## src/rtl/readout_sequencer.sv

```systemverilog
// Pixel-matrix readout sequencer: round-robin row selection, column scan and event handshake.
// Optional timestamping is built only when EVENT_TIMESTAMP_EN is defined.
module readout_sequencer #(
  parameter int ROWS    = 8,
  parameter int COLS    = 8,
  parameter int ROW_ADD = $clog2(ROWS),
  parameter int COL_ADD = $clog2(COLS),
  parameter int MAX_EVT = 4,
  parameter int TS_W    = 16
) (
  input  logic               clk_i,
  input  logic               reset_i,
  input  logic               enable_i,
  input  logic [ROWS-1:0]    row_req_i,
  input  logic [COLS-1:0]    pix_req_i,
  input  logic [COLS-1:0]    col_gnt_i,
  input  logic               event_ready_i,
  output logic [ROWS-1:0]    row_sel_o,
  output logic               col_en_o,
  output logic [COLS-1:0]    pix_clr_o,
  output logic               event_valid_o,
  output logic [ROW_ADD-1:0] x_add_o,
  output logic [COL_ADD-1:0] y_add_o,
  output logic [TS_W-1:0]    ts_o,
  output logic               busy_o
);

  localparam int CNT_W = $clog2(MAX_EVT + 1);

  typedef enum logic [2:0] {
    IDLE,
    ROW_PICK,
    SETTLE,
    COL_SCAN,
    EMIT,
    ROW_DONE
  } state_t;

  state_t             state, next_state;
  logic [ROW_ADD-1:0] last_row;
  logic [ROW_ADD-1:0] pick_row;
  logic [CNT_W-1:0]   evt_cnt;
  logic               load_row;
  logic               load_col;
  logic               handshake;
  logic               finish_row;
  logic               abort;

  // Search starts just above the last served row and wraps, so every requester gets a turn.
  function automatic logic [ROW_ADD-1:0] rr_pick(input logic [ROWS-1:0] req,
                                                 input logic [ROW_ADD-1:0] last);
    logic [ROW_ADD-1:0] sel;
    logic               found;
    int                 idx;
    sel   = '0;
    found = 1'b0;
    for (int i = 1; i <= ROWS; i++) begin
      idx = (int'(last) + i) % ROWS;
      if (!found && req[ROW_ADD'(idx)]) begin
        sel   = ROW_ADD'(idx);
        found = 1'b1;
      end
    end
    return sel;
  endfunction

  function automatic logic [COL_ADD-1:0] lowest_bit(input logic [COLS-1:0] v);
    logic [COL_ADD-1:0] r;
    r = '0;
    for (int i = COLS - 1; i >= 0; i--) begin
      if (v[i]) r = COL_ADD'(i);
    end
    return r;
  endfunction

  assign pick_row = rr_pick(row_req_i, last_row);
  assign busy_o   = (state != IDLE);

  always_ff @(posedge clk_i or posedge reset_i) begin
    if (reset_i) state <= IDLE;
    else         state <= next_state;
  end

  always_comb begin
    next_state    = state;
    col_en_o      = 1'b0;
    event_valid_o = 1'b0;
    pix_clr_o     = '0;
    load_row      = 1'b0;
    load_col      = 1'b0;
    handshake     = 1'b0;
    finish_row    = 1'b0;
    abort         = 1'b0;
    case (state)
      IDLE: begin
        if (enable_i && (row_req_i != '0)) next_state = ROW_PICK;
      end
      ROW_PICK: begin
        if (!enable_i || (row_req_i == '0)) begin
          next_state = IDLE;
          abort      = 1'b1;
        end else begin
          load_row   = 1'b1;
          next_state = SETTLE;
        end
      end
      SETTLE: begin
        if (!enable_i) begin
          next_state = IDLE;
          abort      = 1'b1;
        end else begin
          next_state = COL_SCAN;
        end
      end
      COL_SCAN: begin
        col_en_o = 1'b1;
        if (!enable_i) begin
          next_state = IDLE;
          abort      = 1'b1;
        end else if (pix_req_i == '0) begin
          next_state = ROW_DONE;
        end else if (col_gnt_i != '0) begin
          load_col   = 1'b1;
          next_state = EMIT;
        end
      end
      EMIT: begin
        // An in-flight event always completes, even if the sequencer is being disabled.
        event_valid_o = 1'b1;
        if (event_ready_i) begin
          handshake = 1'b1;
          pix_clr_o = COLS'(1) << y_add_o;
          if (!enable_i) begin
            next_state = IDLE;
            abort      = 1'b1;
          end else if (evt_cnt == CNT_W'(MAX_EVT - 1)) begin
            next_state = ROW_DONE;
          end else begin
            next_state = COL_SCAN;
          end
        end
      end
      ROW_DONE: begin
        finish_row = 1'b1;
        next_state = (enable_i && (row_req_i != '0)) ? ROW_PICK : IDLE;
      end
      default: next_state = IDLE;
    endcase
  end

  always_ff @(posedge clk_i or posedge reset_i) begin
    if (reset_i) begin
      row_sel_o <= '0;
      x_add_o   <= '0;
      y_add_o   <= '0;
      evt_cnt   <= '0;
      last_row  <= ROW_ADD'(ROWS - 1);
    end else begin
      if (load_row) begin
        row_sel_o <= ROWS'(1) << pick_row;
        x_add_o   <= pick_row;
      end
      if (load_col) y_add_o <= lowest_bit(col_gnt_i);
      if (handshake) evt_cnt <= evt_cnt + 1'b1;
      if (finish_row) begin
        last_row  <= x_add_o;
        evt_cnt   <= '0;
        row_sel_o <= '0;
      end
      if (abort) begin
        evt_cnt   <= '0;
        row_sel_o <= '0;
      end
    end
  end

`ifdef EVENT_TIMESTAMP_EN
  logic [TS_W-1:0] ts_cnt;

  always_ff @(posedge clk_i or posedge reset_i) begin
    if (reset_i) ts_cnt <= '0;
    else         ts_cnt <= ts_cnt + 1'b1;
  end

  // Capture the value the counter holds during the first EMIT cycle (cycles since reset).
  always_ff @(posedge clk_i or posedge reset_i) begin
    if (reset_i)       ts_o <= '0;
    else if (load_col) ts_o <= ts_cnt + 1'b1;
  end
`else
  assign ts_o = '0;
`endif

endmodule

```

## config.mk

```make
export PLATFORM = ihp-sg13g2
export DESIGN_NAME = readout_sequencer
export DESIGN_NICKNAME = d
export VERILOG_FILES = /design/src/rtl/readout_sequencer.sv
export SDC_FILE = /design/constraint.sdc
export NUM_CORES = 1
export LEC_CHECK = 0
export BUFFER_PORTS_ARGS = -buffer_cell sg13g2_buf_2
export CORE_ASPECT_RATIO = 0.7
export CORE_UTILIZATION = 50
export CTS_BUF_LIST = sg13g2_buf_8
export CTS_CLUSTER_SIZE = 6
export DETAILED_ROUTE_END_ITERATION = 7
export MAX_ROUTING_LAYER = Metal4
export PLACE_DENSITY = 0.75
export SLEW_MARGIN = 30
export SYNTH_ARGS = -nofsm -noshare
export SYNTH_HDL_FRONTEND = slang
export SYNTH_SLANG_ARGS = --single-unit
```

## constraint.sdc

```tcl
create_clock -name clk_i -period 3.21 [get_ports clk_i]
set_input_delay 0 -clock clk_i [delete_from_list [all_inputs] [get_ports clk_i]]
set_output_delay 0 -clock clk_i [all_outputs]
set_load 0.01 [all_outputs]
```

==> results.json, run 1 <==
{
  "syn_area_per_cell_um2": 14.95,
  "final_nets": 365,
  "min_path_cells": 3,
  "ys_ff_latch": 23,
  "cts_buffer_depth": 2,
  "cell_internal_pwr_uw": 1146,
  "final.setup.tns_ps": 0,
  "cp-start-kind": "flop",
  "critical_path_buf_inv_count": 1,
  "root_buffer": "buf_8",
  "max_freq_mhz": 512.4,
  "cts.sinks": 23,
  "rows": 19,
  "core_um2": 7791,
  "post-cts-setup-buffers": 0,
  "cp_slowest_cell": "mux4_1",
  "grt_max_degree": 9,
  "fin_crit_ps": 1952,
  "setup-violations-final": 0,
  "worst_hold_slack_ps": 63.68,
  "grt.total_usage_pct": 10.03,
  "tap_cells": 0,
  "reg2regPathDepth": 9,
  "swShare_pct": 37.20,
  "ys_warn_count": 1,
  "dp_hpwl_mm": 7.015,
  "path_cells": "buf_1 > mux4_1 > and2_1 > nor2_1 > nand4_1 > a21o_1 > a22oi_1 > nand2_1 > o21ai_1",
  "p_clk_share_pct": 10.2,
  "htree_levels": 2,
  "grt-ovfl-total": 0,
  "dr.pass1.iters": 4,
  "p_seq_share_pct": 32.7,
  "crit_family": "simple AND/OR/NAND/NOR gates",
  "numPortBuffers": 52,
  "ys_types": 36,
  "place_congestion": 0.7094,
  "p_switching_uw": 678.7,
  "clkLatencyLatePin_ps": 140,
  "p_leak_uw": 0.2241,
  "wire_per_inst_um": 25.02,
  "drtIter0Drc": 86,
  "ant_nets": 0,
  "timing.final.crit_share_pct": 60.80,
  "finalClockSkew_ps": 2.876,
  "maxSlewViolCount": 0,
  "hold_buffers": 0,
  "placed_cell_area_um2": 4385,
  "syn_to_final_growth_pct": 8.515,
  "dieWidth_um": 144.0,
  "drive_gt1_share_pct": 20.54,
  "drv_fanout": 0,
  "status": "completed",
  "cp_max_fo": 8,
  "diodes": 0,
  "powerDensity_nw_per_um2": 404.7,
  "critPathArrivalTime_ps": 1960,
  "max_cap_viol_count": 0,
  "syn_area_um2": 4155,
  "hold_path.class": "primary input to flop",
  "worstSetupPathType": "flop to flop",
  "wl_mm": 8.407,
  "initial_core_util_pct": 53.33,
  "tritoncts": "built",
  "seq_area_frac_synth_pct": 27.12,
  "antenna_found_initial": 0,
  "clk_pin_slew_ps": 30,
  "crit_path_end_kind": "flop",
  "grt_pass1_wl_mm": 13.51,
  "num_io_pins": 69,
  "drc_errors": 0,
  "stdcell_area_um2": 4509,
  "cp.required_ps": 3220,
  "ir_worst_vdd_mv": 5.819,
  "tightest_slew_ps": 276.4,
  "numCtsBuffers": 5,
  "die_y_um": 111.3,
  "syn_inst": 278,
  "rsz0062_at_grt": "false",
  "p_comb_share_pct": 57.0,
  "max_slew_margin_pct": 88.98,
  "vias_per_cell": 6.351,
  "dieArea_um2": 16020,
  "via_count": 2134,
  "slowest_delay_ps": 360,
  "fin_total_pwr_uw": 1825,
  "hold_viol": 0,
  "cp_num_cells": 9,
  "cts-resized-gates": 0,
  "grt_pass1_vias": 2279
}
==> per-layer routing <==
metal | track usage (%) | up-vias | wire length [um]
Metal1 | - | 1100 | -
Metal2 | 15.25 | 1004 | 3785
Metal3 | 13.80 | 30 | 4462
Metal4 | 0.05721 | 0 | 159
Metal5 | - | - | 0
==> synthesized netlist by cell type <==
library cell,count,share of area (%)
o21ai_1,34,7.4
a21o_1,9,2.8
and2_1,7,1.5
mux2_1,4,1.7
nor3_1,13,2.8
or3_1,1,0.31
nand4_1,4,1.0
mux4_1,14,13
and3_1,1,0.31
or3_2,1,0.35
nand3_1,8,1.7
buf_4,3,1.0
nand3b_1,2,0.61
buf_8,11,6.2
nor2b_1,3,0.66
buf_1,18,3.1
or4_1,2,0.70
nor2b_2,1,0.31
mux2_2,8,3.8
a22oi_1,2,0.52
buf_16,1,1.1
tielo,1,0.17
inv_1,16,2.1
a221oi_1,4,1.4
xnor2_1,3,1.0
or2_2,1,0.26
nor2_1,18,3.1
or2_1,1,0.22
nand2_1,27,4.7
dfrbpq_1,23,27
inv_2,1,0.17
buf_2,1,0.22
nand2b_1,11,2.4
xor2_1,3,1.0
nor4_1,8,2.1
a21oi_1,13,2.8
==> tightest hold or removal path: stages <==
cell	delay [ps]
buf_2	60
nor3_1	40
a21o_1	70
==> power by group through the flow <==
stage | clock, uW | sequential (uW) | combinational (uW)
detailed placement | 0 | 601 | 1020
finish | 187 | 597 | 1040
global route | 199 | 610 | 1140
CTS | 190 | 599 | 1030
global placement | 0 | 598 | 1020
floorplan | 0 | 580 | 926
==> final timing paths <==
| kind | from | end | slack (ps) |
|---|---|---|---|
| setup / recovery | last_row[1] | row_sel_o[7] | 1260 |
| hold / removal | col_gnt_i[0] | y_add_o[0] | 60 |
| hold reg to reg | row_sel_o[0] | row_sel_o[0] | 280 |
| min in group asynchronous | reset_i | row_sel_o[0] | 200 |
| max in group asynchronous | reset_i | y_add_o[0] | 2520 |
| setup reg to reg | last_row[1] | row_sel_o[7] | 1260 |
==> cells in the final DEF (no fill, tap or decap), types with 4 or more instances in the layout <==
master / n
and2_1: 7
nand3_1: 8
buf_1: 19
dfrbpq_1: 23
mux4_1: 14
buf_8: 5
mux2_1: 4
a221oi_1: 4
a21o_1: 9
nor3_1: 13
nand4_1: 4
nand2_1: 27
a21oi_1: 13
tielo: 16
inv_1: 17
mux2_2: 8
buf_2: 52
nand2b_1: 11
nor2_1: 18
nor4_1: 8
o21ai_1: 34
==> state kept, by name, summed over array words and instances (netlist names) <==
register / flops
evt_cnt: 3
last_row: 3
row_sel_o: 8
state: 3
x_add_o: 3
y_add_o: 3
==> final cells by class <==
cell class	instances	area [um^2]
fill	447	3282
multi-input combinational	203	2439
sequential	23	1127
timing repair buffer	71	609.6
clock buffer	5	117.9
tie	16	116.1
inverter	17	94.35
clock inverter	1	5.443
==> cells by family after synthesis <==
family	Yosys count	share of synthesized area, %
DFF	23	27.12
and+or+nand+nor	109	23.23
AOI/OAI and AO/OA	62	14.93
muxes	26	18.43
xor gates and xnor gates	6	2.096
buffers and inverters	51	14.02
other	1	0.1747
==> per-stage QoR <==
stage,std cells,utilization (%),setup slack [ps]
finish,336,57.87,1258
global route,336,57.87,1086
CTS,336,57.87,1266
detailed placement,330,56.29,1282
global placement,330,56.29,1333
floorplan,293,-,1726
No activity file was read; power rests on OpenSTA's default activity.
==> inputs of run 2 (changes only) <==
Settings changed: ABC_AREA from default to 1, PLACE_DENSITY 0.75 to 0.78.
Clock period 3.21 ns to 1.9 ns, I/O delays scaled along.
==> run 2 against run 1 <==
Against the previous run:
- synthesized cell count increased by 6.5%
- routed wire length decreased by 10%
- critical endpoint is now row_sel_o[0]
- sequential share of layout area is 2.5 points higher
==> results.json, run 2 <==
{
  "status": "completed",
  "setup-violations-final": 0,
  "tritoncts": "built",
  "metal4_wirelength_um": 110,
  "regArea_um2": 1130,
  "final_cell_mix": "83 x nand2_1, 54 x buf_2, 34 x inv_1, 24 x nand3_1, 22 x nor2_1",
  "tightest_slew_ps": 242.1,
  "final_cells": 373,
  "finalClockSkew_ps": 1.245,
  "ys_ff_latch": 23,
  "cp.required_ps": 1920,
  "grt_pass1_vias": 2046,
  "grt-ovfl-total": 0,
  "grt_max_degree": 9,
  "clk_pin_slew_ps": 30,
  "stdcell_area_um2": 4108,
  "antenna_found_initial": 0,
  "ys_types": 30,
  "synth_top_area_share_pct": 33.39,
  "dr.pass1.iters": 4,
  "critPathArrivalTime_ps": 1740,
  "reg2regPathDepth": 15,
  "syn_area_per_cell_um2": 11.40,
  "worst_hold_slack_ps": 65.50,
  "synthTopCellsByCount": "86 x nand2_1, 33 x inv_1, 24 x nand3_1",
  "dp_cells": 353,
  "htree_levels": 2,
  "ys_warn_count": 1,
  "ir_worst_vdd_mv": 9.911,
  "worst_r2r_startpoint": "last_row[0]",
  "hold_viol": 0,
  "timing.final.crit_share_pct": 90.39,
  "wire_per_inst_um": 20.21,
  "max_slew_margin_pct": 90.34,
  "cp_slowest_cell": "dfrbpq_2",
  "root_buffer": "buf_8",
  "seq_area_frac_synth_pct": 33.39,
  "cp-start-kind": "flop",
  "cts.sinks": 23,
  "largest_register": "row_sel_o",
  "synth_flop_cell": "dfrbpq_1",
  "p_leak_uw": 0.1555,
  "critPathLaunch": "last_row[0]",
  "path_cells": "inv_1 > buf_1 > o21ai_1 > nor2b_1 > nor2_2 > nand3_1 > buf_1 > nor3_1 > nor2b_1 > nand2_1 > nand2_1 > nand2_2 > nor2_2 > nand2_1 > nand2_1",
  "min_path_cells": 4,
  "cp_num_cells": 15,
  "min_from": "col_gnt_i[0]",
  "crit_path_frequent_cell": "nand2_1",
  "fin_crit_ps": 1717,
  "hold_buffers": 0,
  "dieArea_um2": 13820,
  "via_count": 2036,
  "dieWidth_um": 133.2,
  "maxSlewViolCount": 0,
  "cts_buffer_depth": 2,
  "hold_path.class": "primary input to flop",
  "syn_area_um2": 3375,
  "routedLengthmetal2_mm": 3.696,
  "drv_fanout": 0,
  "wl_metal3_mm": 3.732,
  "vias_per_cell": 5.458,
  "final_common_cell": "nand2_1",
  "diodes": 0,
  "slowest_delay_ps": 210,
  "clkLatencyLatePin_ps": 140,
  "syn_to_final_growth_pct": 21.72,
  "fin_total_pwr_uw": 3026,
  "initial_core_util_pct": 53.63,
  "crit_path_end_kind": "flop",
  "core_um2": 6292,
  "critical_path_buf_inv_count": 3,
  "dp_hpwl_mm": 6.238,
  "synth_most_common_cell": "nand2_1",
  "final_nets": 402,
  "max_cap_viol_count": 0,
  "place_congestion": 0.7223,
  "numCtsBuffers": 5,
  "ant_nets": 0,
  "syn_inst": 296,
  "numPortBuffers": 52,
  "max_freq_mhz": 582.3,
  "drtIter0Drc": 110,
  "num_io_pins": 69,
  "yosysTopAreaCell": "dfrbpq_1",
  "cp_max_fo": 7,
  "die_y_um": 103.7,
  "multi_input_area_um2": 1898,
  "grt_pass1_wl_mm": 11.78,
  "fillers": 353,
  "drc_errors": 0,
  "largest_reg_flops": 8,
  "wl_mm": 7.539,
  "placed_cell_area_um2": 3857,
  "grt.total_usage_pct": 10.20,
  "drive_gt1_share_pct": 20.11,
  "powerDensity_nw_per_um2": 736.8,
  "synthTopCellsByArea": "dfrbpq_1 33%, nand2_1 18%, nand3_1 6.5%",
  "rows": 17,
  "tap_cells": 0,
  "crit_family": "simple AND/OR/NAND/NOR gates",
  "worstSetupPathType": "flop to flop"
}
==> run 2: cell count changes after synthesis, moves of 6 or more <==
cell / change
mux2_2: -8
nand3_1: +16
nand2_1: +59
o21ai_1: -21
and2_1: -6
buf_8: -10
inv_1: +17
mux4_1: -14
==> run 2: timing repair <==
| item | in CTS | in global routing |
|---|---|---|
| setup buffers | 0 | 14 |
| endpoints found under the hold margin | 0 | 0 |
| setup endpoints to repair | 0 | 11 |
| gates resized for setup | 0 | 8 |
==> run 2: kinds of logic after synthesis <==
kind of cell           after synthesis  share of synthesized area (%)
AND/OR/NAND/NOR                    182                          44.52
buffers and inverters               53                          10.48
AO/OA/AOI/OAI                       33                          9.676
XOR/XNOR                             4                          1.720
other                                1                         0.2151
flip-flops                          23                          33.39
==> run 2: path summary, 6_finish.rpt <==
kind | to | slack, ps
setup / recovery | row_sel_o[0] | 180
hold / removal | y_add_o[0] | 70
setup reg to reg | row_sel_o[0] | 180
hold reg to reg | row_sel_o[7] | 290
max in group asynchronous | y_add_o[2] | 1290
min in group asynchronous | row_sel_o[5] | 190
==> run 2: cell type report <==
| type | instances | share of cell area (%) |
|---|---|---|
| multi-input combinational | 219 | 46.20 |
| sequential | 23 | 27.52 |
| tie | 16 | 2.827 |
| timing repair buffer | 75 | 15.81 |
| clock buffer | 5 | 2.871 |
| clock inverter | 1 | 0.1325 |
| inverter | 34 | 4.638 |
==> run 2: through the flow <==
step	util, %	TNS [ps]	worst slack (ps)
after global routing	65.28	-14.60	-5.322
after detailed placement	61.30	0	38.27
after CTS	63.26	0	26.71
final	65.28	0	182.6
after floorplan	-	0	384.9
after global placement	61.30	0	96.71
==> run 2: worst reg2reg max path, stage by stage, from the launching register on <==
cell,delay [ps]
dfrbpq_2,210
inv_1,50
buf_1,120
o21ai_1,210
nor2b_1,190
nor2_2,90
nand3_1,80
buf_1,90
nor3_1,30
nor2b_1,100
nand2_1,70
nand2_1,60
nand2_2,120
nor2_2,80
nand2_1,60
nand2_1,30
==> run 2: metal layers <==
metal | global-route usage [%] | share of wire, % | vias up
Metal5 | - | 0 | -
Metal4 | 0 | 1.5 | 0
Metal2 | 15.89 | 49 | 904
Metal1 | - | - | 1093
Metal3 | 13.61 | 50 | 39
==> run 2: where the power goes <==
| group | switching [uW] | total, uW | internal (uW) |
|---|---|---|---|
| sequential | 86.3 | 971 | 884 |
| clock | 117 | 313 | 195 |
| combinational | 1080 | 1740 | 661 |
